==> src/rtl/gcm_aes_decrypt.sv <==
// GCM-AES receive side: CTR decrypt with an external AES keystream port and an internal GHASH tag check.
// Optional GCM_DEC_FAST_GHASH_EN: GHASH multiplier consumes 4 bits of Y per cycle instead of 1.
module gcm_aes_decrypt #(
   parameter int BLK_W   = 8,
   parameter int TAG_LEN = 128
) (
   input  logic             clk,
   input  logic             i_rst,
   input  logic             i_start,
   input  logic [95:0]      i_iv,
   input  logic [BLK_W-1:0] i_aad_blocks,
   input  logic [BLK_W-1:0] i_ct_blocks,
   input  logic [127:0]     i_tag,
   input  logic [127:0]     i_data,
   input  logic             i_data_valid,
   output logic             o_data_ready,
   output logic [127:0]     o_ctr_block,
   output logic             o_ks_req,
   input  logic [127:0]     i_ks,
   input  logic             i_ks_valid,
   output logic [127:0]     o_pt,
   output logic             o_pt_valid,
   output logic             o_busy,
   output logic             o_done,
   output logic             o_tag_ok
);

`ifdef GCM_DEC_FAST_GHASH_EN
   localparam int BPC = 4;
`else
   localparam int BPC = 1;
`endif
   localparam logic [6:0]   MUL_LAST = 7'(128 / BPC - 1);
   localparam logic [127:0] R_POLY   = {8'hE1, 120'h0};

   localparam logic [3:0] S_IDLE    = 4'd0;
   localparam logic [3:0] S_H_REQ   = 4'd1;
   localparam logic [3:0] S_H_WAIT  = 4'd2;
   localparam logic [3:0] S_J0_REQ  = 4'd3;
   localparam logic [3:0] S_J0_WAIT = 4'd4;
   localparam logic [3:0] S_AAD_IN  = 4'd5;
   localparam logic [3:0] S_AAD_MUL = 4'd6;
   localparam logic [3:0] S_KS_REQ  = 4'd7;
   localparam logic [3:0] S_KS_WAIT = 4'd8;
   localparam logic [3:0] S_CT_IN   = 4'd9;
   localparam logic [3:0] S_CT_MUL  = 4'd10;
   localparam logic [3:0] S_LEN_MUL = 4'd11;
   localparam logic [3:0] S_FINAL   = 4'd12;

   logic [3:0]       state;
   logic [95:0]      iv;
   logic [BLK_W-1:0] aad_n, ct_n, blk_cnt;
   logic [127:0]     tag, h, ej0, y, ks;
   logic [127:0]     z, v, x;
   logic [31:0]      ctr;
   logic [6:0]       mcnt;

   logic [127:0] z_nxt, v_nxt, x_nxt, len_blk, t;
   logic         in_mul, mul_done, tag_match;

   // Vector index 127 is GCM bit 0, so "toward higher GCM indices" is a plain >> here.
   always_comb begin
      z_nxt = z;
      v_nxt = v;
      x_nxt = x;
      for (int i = 0; i < BPC; i++) begin
         if (x_nxt[127]) z_nxt = z_nxt ^ v_nxt;
         v_nxt = v_nxt[0] ? ((v_nxt >> 1) ^ R_POLY) : (v_nxt >> 1);
         x_nxt = x_nxt << 1;
      end
   end

   assign len_blk   = {{(57-BLK_W){1'b0}}, aad_n, 7'b0, {(57-BLK_W){1'b0}}, ct_n, 7'b0};
   assign in_mul    = (state == S_AAD_MUL) || (state == S_CT_MUL) || (state == S_LEN_MUL);
   assign mul_done  = (mcnt == MUL_LAST);
   assign t         = y ^ ej0;
   assign tag_match = (t[127 -: TAG_LEN] == tag[127 -: TAG_LEN]);

   assign o_busy       = (state != S_IDLE);
   assign o_data_ready = (state == S_AAD_IN) || (state == S_CT_IN);
   assign o_ks_req     = (state == S_H_REQ) || (state == S_J0_REQ) || (state == S_KS_REQ);

   always_comb begin
      case (state)
         S_J0_REQ, S_J0_WAIT: o_ctr_block = {iv, 32'd1};
         S_KS_REQ, S_KS_WAIT: o_ctr_block = {iv, ctr};
         default:             o_ctr_block = '0;
      endcase
   end

   always_ff @(posedge clk) begin
      if (i_rst) begin
         state      <= S_IDLE;
         iv         <= '0;
         aad_n      <= '0;
         ct_n       <= '0;
         blk_cnt    <= '0;
         tag        <= '0;
         h          <= '0;
         ej0        <= '0;
         y          <= '0;
         ks         <= '0;
         z          <= '0;
         v          <= '0;
         x          <= '0;
         ctr        <= '0;
         mcnt       <= '0;
         o_pt       <= '0;
         o_pt_valid <= 1'b0;
         o_done     <= 1'b0;
         o_tag_ok   <= 1'b0;
      end else begin
         o_pt_valid <= 1'b0;
         o_done     <= 1'b0;
         if (in_mul) begin
            z    <= z_nxt;
            v    <= v_nxt;
            x    <= x_nxt;
            mcnt <= mcnt + 7'd1;
         end
         // Multiply loads below override the step above: z=0, v=H, x=operand.
         case (state)
            S_IDLE: if (i_start) begin
               iv       <= i_iv;
               aad_n    <= i_aad_blocks;
               ct_n     <= i_ct_blocks;
               tag      <= i_tag;
               y        <= '0;
               ctr      <= 32'd2;
               blk_cnt  <= '0;
               o_tag_ok <= 1'b0;
               state    <= S_H_REQ;
            end
            S_H_REQ:  state <= S_H_WAIT;
            S_H_WAIT: if (i_ks_valid) begin
               h     <= i_ks;
               state <= S_J0_REQ;
            end
            S_J0_REQ:  state <= S_J0_WAIT;
            S_J0_WAIT: if (i_ks_valid) begin
               ej0 <= i_ks;
               if (aad_n != '0) state <= S_AAD_IN;
               else if (ct_n != '0) state <= S_KS_REQ;
               else begin
                  z <= '0; v <= h; x <= y ^ len_blk; mcnt <= '0;
                  state <= S_LEN_MUL;
               end
            end
            S_AAD_IN: if (i_data_valid) begin
               z <= '0; v <= h; x <= y ^ i_data; mcnt <= '0;
               blk_cnt <= blk_cnt + BLK_W'(1);
               state   <= S_AAD_MUL;
            end
            S_AAD_MUL: if (mul_done) begin
               y <= z_nxt;
               if (blk_cnt != aad_n) state <= S_AAD_IN;
               else if (ct_n != '0) begin
                  blk_cnt <= '0;
                  state   <= S_KS_REQ;
               end else begin
                  z <= '0; v <= h; x <= z_nxt ^ len_blk; mcnt <= '0;
                  state <= S_LEN_MUL;
               end
            end
            S_KS_REQ:  state <= S_KS_WAIT;
            S_KS_WAIT: if (i_ks_valid) begin
               ks    <= i_ks;
               state <= S_CT_IN;
            end
            S_CT_IN: if (i_data_valid) begin
               o_pt       <= i_data ^ ks;
               o_pt_valid <= 1'b1;
               z <= '0; v <= h; x <= y ^ i_data; mcnt <= '0;
               blk_cnt <= blk_cnt + BLK_W'(1);
               ctr     <= ctr + 32'd1;
               state   <= S_CT_MUL;
            end
            S_CT_MUL: if (mul_done) begin
               y <= z_nxt;
               if (blk_cnt != ct_n) state <= S_KS_REQ;
               else begin
                  z <= '0; v <= h; x <= z_nxt ^ len_blk; mcnt <= '0;
                  state <= S_LEN_MUL;
               end
            end
            S_LEN_MUL: if (mul_done) begin
               y     <= z_nxt;
               state <= S_FINAL;
            end
            S_FINAL: begin
               o_tag_ok <= tag_match;
               o_done   <= 1'b1;
               state    <= S_IDLE;
            end
            default: state <= S_IDLE;
         endcase
      end
   end

endmodule

==> config.mk <==
export PLATFORM = ihp-sg13g2
export DESIGN_NAME = gcm_aes_decrypt
export DESIGN_NICKNAME = d
export VERILOG_FILES = /design/src/rtl/gcm_aes_decrypt.sv
export SDC_FILE = /design/constraint.sdc
export NUM_CORES = 2
export LEC_CHECK = 0
export CELL_PAD_IN_SITES_DETAIL_PLACEMENT = 1
export CELL_PAD_IN_SITES_GLOBAL_PLACEMENT = 1
export CORE_UTILIZATION = 36
export CTS_BUF_LIST = sg13g2_buf_8 sg13g2_buf_16
export DETAILED_ROUTE_END_ITERATION = 16
export DONT_BUFFER_PORTS = 1
export PLACE_DENSITY = 0.66
export REMOVE_ABC_BUFFERS = 1
export SLEW_MARGIN = 20
export SYNTH_ARGS = -nofsm -noshare
export SYNTH_HDL_FRONTEND = slang
export SYNTH_SLANG_ARGS = --single-unit
==> constraint.sdc <==
create_clock -name clk -period 3.35 [get_ports clk]
set_input_delay 0.5025 -clock clk [delete_from_list [all_inputs] [get_ports clk]]
set_output_delay 0.5025 -clock clk [all_outputs]
set_load 0.005 [all_outputs]
Word level (Yosys, flattened, before mapping) --
Index checks and enable logic that the tools add are counted.
Operators by class: div/mod/pow operators 0, add/sub/neg operators 3, shift-type cells 0, magnitude comparators 0, muxes and demuxes 74, bitwise logic cells 8, multiply operators 0, equal/unequal tests 29, reductions and logical operators 28
Operator list (count):
- $mux W128 | 32
- $pmux W128 S4 | 3
- $pmux W128 S2 | 2
- $xor A128 B128 Y128 | 4
- $xor A128 B79 Y128 | 2
- $eq A128 B128 Y1 | 1
- $mux W32 | 2
- $pmux W32 S2 | 1
- $mux W7 | 9
- $mux W4 | 13
- $pmux W4 S12 | 1
- $mux W8 | 5
- $add A32 B1 Y32 const B | 1
- $pmux W7 S4 | 1
- $pmux W8 S3 | 1
- $eq A4 B4 Y1 const B | 5
- $ne A2 B2 Y1 const B | 10
- $eq A4 B3 Y1 const B | 4
- $ne A8 B8 Y1 | 2
- $reduce_bool A8 Y1 | 2
- $reduce_and A2 Y1 | 6
- $reduce_and A9 Y1 | 1
- $add A8 B1 Y8 const B | 1
- $eq A4 B2 Y1 const B | 2
- 17 further kinds | 31
Storage, ports and cells: output and inout bits 262, memory bits (writable) 0, input bits 501, register bits after elaboration 1318, ROM bits 0, bits in latches 0, memories 0, logic and storage cells 161

Depth between registers and ports, before layout --
depth in word-level cells 8, depth in mapped cells 14, mapped depth without buffers 7

Worst setup path before layout --
No wires, ideal clock.
path kind register -> output, from register state[3], to output o_ctr_block[100], path buffers 5, data arrival time 1090 ps, required time 2847 ps, setup slack 1758 ps, cell stages (with the launch flop) 10, cells stage by stage dfrbpq_1 -> buf_2 -> buf_4 -> xor2_1 -> nand2_1 -> o21ai_1 -> buf_2 -> buf_8 -> buf_4 -> and2_1
On the way: cells in the longest elaborated chain, start to end 3, elaborated cells between the ends (all ways) 7, classes of those cells eq/ne (4); mux (1); reduce/logical (2)
Ends and longest elaborated chain:
- from (decl) | RTL line 50 | logic [3:0] state;
- from (signal assigned) | RTL line 93 | state <= S_IDLE;
- from (signal assigned) | RTL line 132 | state <= S_H_REQ;
- from (signal assigned) | RTL line 134 | S_H_REQ: state <= S_H_WAIT;
- $eq A4 B3 Y1 (tied with other cells) | RTL line 84 | case (state)
- $reduce_or A2 Y1 | RTL line 84
- $pmux W128 S2 (*) | RTL line 84
- to (decl) | RTL line 17 | output logic [127:0] o_ctr_block,
Mark *: on every way between the ends. The rest lies on a longest branch, timed or not.

Final worst setup path --
from register tag[88], to register o_tag_ok
On the way: cells in the longest elaborated chain, start to end 2
Ends and longest elaborated chain:
- from (decl) | RTL line 53 | logic [127:0] tag, h, ej0, y, ks;
- from (signal assigned) | RTL line 127 | tag <= i_tag;
- $eq A128 B128 Y1 | RTL line 77 | assign tag_match = (t[127 -: TAG_LEN] == tag[127 -: TAG_LEN]);
- $pmux W1 S2 | RTL line 122 | case (state)
- to (signal assigned) | RTL line 191 | o_tag_ok <= tag_match;
- to (decl) | RTL line 25 | output logic o_tag_ok
Every way passes these cells. A chain may end at the register's enable or synchronous reset.

==> results.py <==
metrics = {
    "floorplanning": {
        "fp-row-count": 156,
        "die_y_um": 626.5,
        "initial_core_util": 0.3614,
        "top_level_ports": 763,
        "taps": 0,
        "core_um2": 348400,
        "die_w_um": 626.5,
        "die_area_um2": 392400,
    },
    "detailed_routing": {
        "drt_iter0_drc": 2831,
        "drt-wirelength-per-cell_um": 37.30,
        "dr.pass1.iters": 5,
        "avgViaCountPerCell": 5.784,
        "drt-total-wl_um": 349800,
        "postRouteAntennaNets": 0,
        "drc": 0,
        "vias": 54250,
    },
    "timing": {
        "fin_crit_ns": 2.977,
        "fin_ws_ns": 0.3728,
        "rsz0062_at_grt": "false",
        "drv_slew": 0,
        "drv_fanout": 3,
        "relSlewSlack": 0.6521,
        "setup_viol": 0,
        "final_hold_viol_count": 0,
        "max_freq_mhz": 335.9,
        "fin_skew_ns": 0.01894,
        "worst_pin_slew_ns": 0.8724,
        "min_period_over_period": 0.8887,
    },
    "logic_synthesis": {
        "yosysSeqAreaShare": 0.5127,
        "yosysMostFrequentCell": "nand2_1",
        "avgSynthCellArea_um2": 16.31,
        "synthCells": 7721,
        "ys_types": 36,
        "synth_commonest_cells": "nand2_1 (1682), dfrbpq_1 (1318), a21oi_1 (1126)",
        "yosys_register_bits": 1318,
        "netlist.area_leader.share": 0.5127,
        "synth_top_area_cell": "dfrbpq_1",
        "ys.flop_type": "dfrbpq_1",
        "synth.cell_area_um2": 125900,
        "yosys_warnings": 1,
        "synthTopCellsByArea": "dfrbpq_1 (51%), nand2_1 (9.7%), a21oi_1 (8.1%)",
    },
    "placement": {
        "gp_congestion": 0.5726,
        "dpl-instance-area_um2": 134400,
        "portBuffers": 0,
        "place_ws_ns": 0.3038,
        "dp.final_hpwl_um": 287300,
        "dp_cells": 9118,
    },
    "global_routing": {
        "track_usage": 0.1124,
        "grt_pass1_wl_um": 497500,
        "grt_max_degree": 236,
        "antenna_found_initial": 13,
        "grt-ovfl-total": 0,
        "grt_pass1_vias": 58110,
    },
    "worst_setup_path": {
        "cp_num_buf_inv": 0,
        "cp_max_fo": 2,
        "cp.required_ns": 3.67,
        "r2r_start": "tag[88]",
        "cp-startpoint": "tag[88]",
        "endpoint": "o_tag_ok",
        "rr_endpoint": "o_tag_ok",
        "ff2ff_setup_slack_ns": 0.37,
        "rr_worst_depth": 7,
        "crit_type": "reg -> reg",
        "cp_num_cells": 7,
        "crit_path_end_kind": "register",
        "arrival_ns": 3.30,
        "crit_path_start_kind": "register",
        "slowest_stage": "nor4_1",
        "path_cells": "xnor2_1 -> xnor2_1 -> nor4_1 -> nand4_1 -> nor4_1 -> nand4_1 -> o21ai_1",
        "critPathTopFamily": "simple AND/OR/NAND/NOR gates",
        "critical-path-max-stage-delay_ns": 0.60,
    },
    "cells_and_area": {
        "layout.nets": 9867,
        "drive_gt1_frac": 0.04386,
        "final_cell_count_no_fill": 9379,
        "fin_util": 0.4160,
        "fillers": 24010,
        "syn2layout_area_growth_pct": 15.09,
        "final_area_um2": 144900,
    },
    "cts": {
        "cts_buffers": 214,
        "clk_latency_ns": 0.45,
        "cts-resized-gates": 0,
        "clk_pin_slew_ns": 0.03,
        "cts.path.max_buffers": 4,
        "htreeDepth": 5,
        "cts_root_buf": "buf_16",
        "cts.sinks": 1318,
        "cts_tree": "built",
    },
    "power": {
        "powerDensity_nw_per_um2": 317.0,
        "vdd_drop_max_mv": 5.293,
        "p_leak_nw": 12570,
        "total_power_mw": 45.94,
    },
    "flow_run": {
        "maxCapViolCount": 0,
    },
    "status": {
        "outcome": "complete, but fails checks",
        "failed_checks": "max-fanout violations",
    },
    "hold_path": {
        "hold_path.class": "in -> reg",
    },
}
==> metal layers <==
layer,track usage,vias up,wire length (um)
Metal5,0,-,177
Metal4,0.0008317,19,4816
Metal3,0.1942,643,166500
Metal2,0.2593,25270,178300
Metal1,-,28320,-
==> worst reg2reg max path, stage by stage, from the launching register on <==
cell and delay (ns):
dfrbpq_1 0.19, xnor2_1 0.11, xnor2_1 0.47, nor4_1 0.61, nand4_1 0.57, nor4_1 0.47, nand4_1 0.30, o21ai_1 0.13
==> power by group <==
| part | switching [mW] | internal, mW |
|---|---|---|
| clock | 5.12 | 9.52 |
| combinational | 4.55 | 2.30 |
| sequential | 0.885 | 23.5 |
| total | 10.6 | 35.4 |
==> layout make-up <==
type	instances	area [um2]	area share
clock buffer	219	9934	0.06854
multi-input combinational	5504	52730	0.3638
tie	1318	9566	0.06600
timing repair buffer	881	7383	0.05094
clock inverter	2	10.89	0.00007511
sequential	1318	64570	0.4455
inverter	129	704.0	0.004857
antenna	8	43.55	0.0003004
==> what timing repair did <==
action                    in CTS  in global routing
setup buffers                  0                  0
hold endpoints to repair      36                  1
hold buffers                  31                  1
==> layout by cell type, fill, tap and decap left out, types with 20 or more instances in the layout <==
master / synthesis / layout
nand2_1: 1682 / 1682
dfrbpq_1: 1318 / 1318
tiehi: 1 / 1318
a21oi_1: 1126 / 1126
nor2_1: 868 / 868
buf_1: 429 / 720
xnor2_1: 365 / 365
xor2_1: 317 / 317
mux2_1: 257 / 257
nor3_1: 236 / 236
buf_16: 3 / 222
nand3_1: 135 / 135
a221oi_1: 134 / 134
inv_1: 128 / 130
and2_1: 111 / 111
buf_2: 185 / 89
o21ai_1: 70 / 70
nor3_2: 49 / 49
nor4_1: 36 / 36
nor2b_1: 35 / 35
dlygate4sd3_1: 0 / 32
nand4_1: 31 / 31
buf_4: 65 / 20
==> kinds of logic after synthesis <==
| family | synth area share |
|---|---|
| AOI/OAI and AO/OA | 0.1032 |
| xor gates and xnor gates | 0.07861 |
| buffers and inverters | 0.06851 |
| DFF | 0.5127 |
| muxes | 0.03703 |
| other | 0.00005763 |
| and+or+nand+nor | 0.1999 |
==> sequential cells by signal, indices dropped and copies added, names as in the netlist <==
register / cells
o_done: 1
x: 128
iv: 96
o_tag_ok: 1
state: 4
o_pt: 128
ej0: 128
tag: 128
ks: 128
v: 128
blk_cnt: 8
ctr: 32
ct_n: 8
o_pt_valid: 1
aad_n: 8
h: 128
y: 128
mcnt: 7
z: 128
==> through the flow <==
step / setup TNS (ns) / hold WS (ns)
after floorplan: -3821.00 / 0.2665
after global placement: 0 / 0.2846
after detailed placement: 0 / 0.2892
after CTS: 0 / 0.0003788
after global routing: 0 / 0.006799
final: 0 / 0.1278
==> worst min path at each step <==
stage | start | to | slack, ns | depth (start not counted)
2_1_floorplan | h[120] | v[120] | 0.27 | 2
3_3_place_gp | iv[22] | iv[22] | 0.28 | 2
3_5_place_dp | iv[41] | iv[41] | 0.29 | 2
4_1_cts | i_tag[27] | tag[27] | 0.0004 | 2
5_1_grt | i_ks[43] | ks[43] | 0.007 | 2
6_report | i_rst | iv[61] | 0.13 | 1
(Power assumes the default switching activity.)
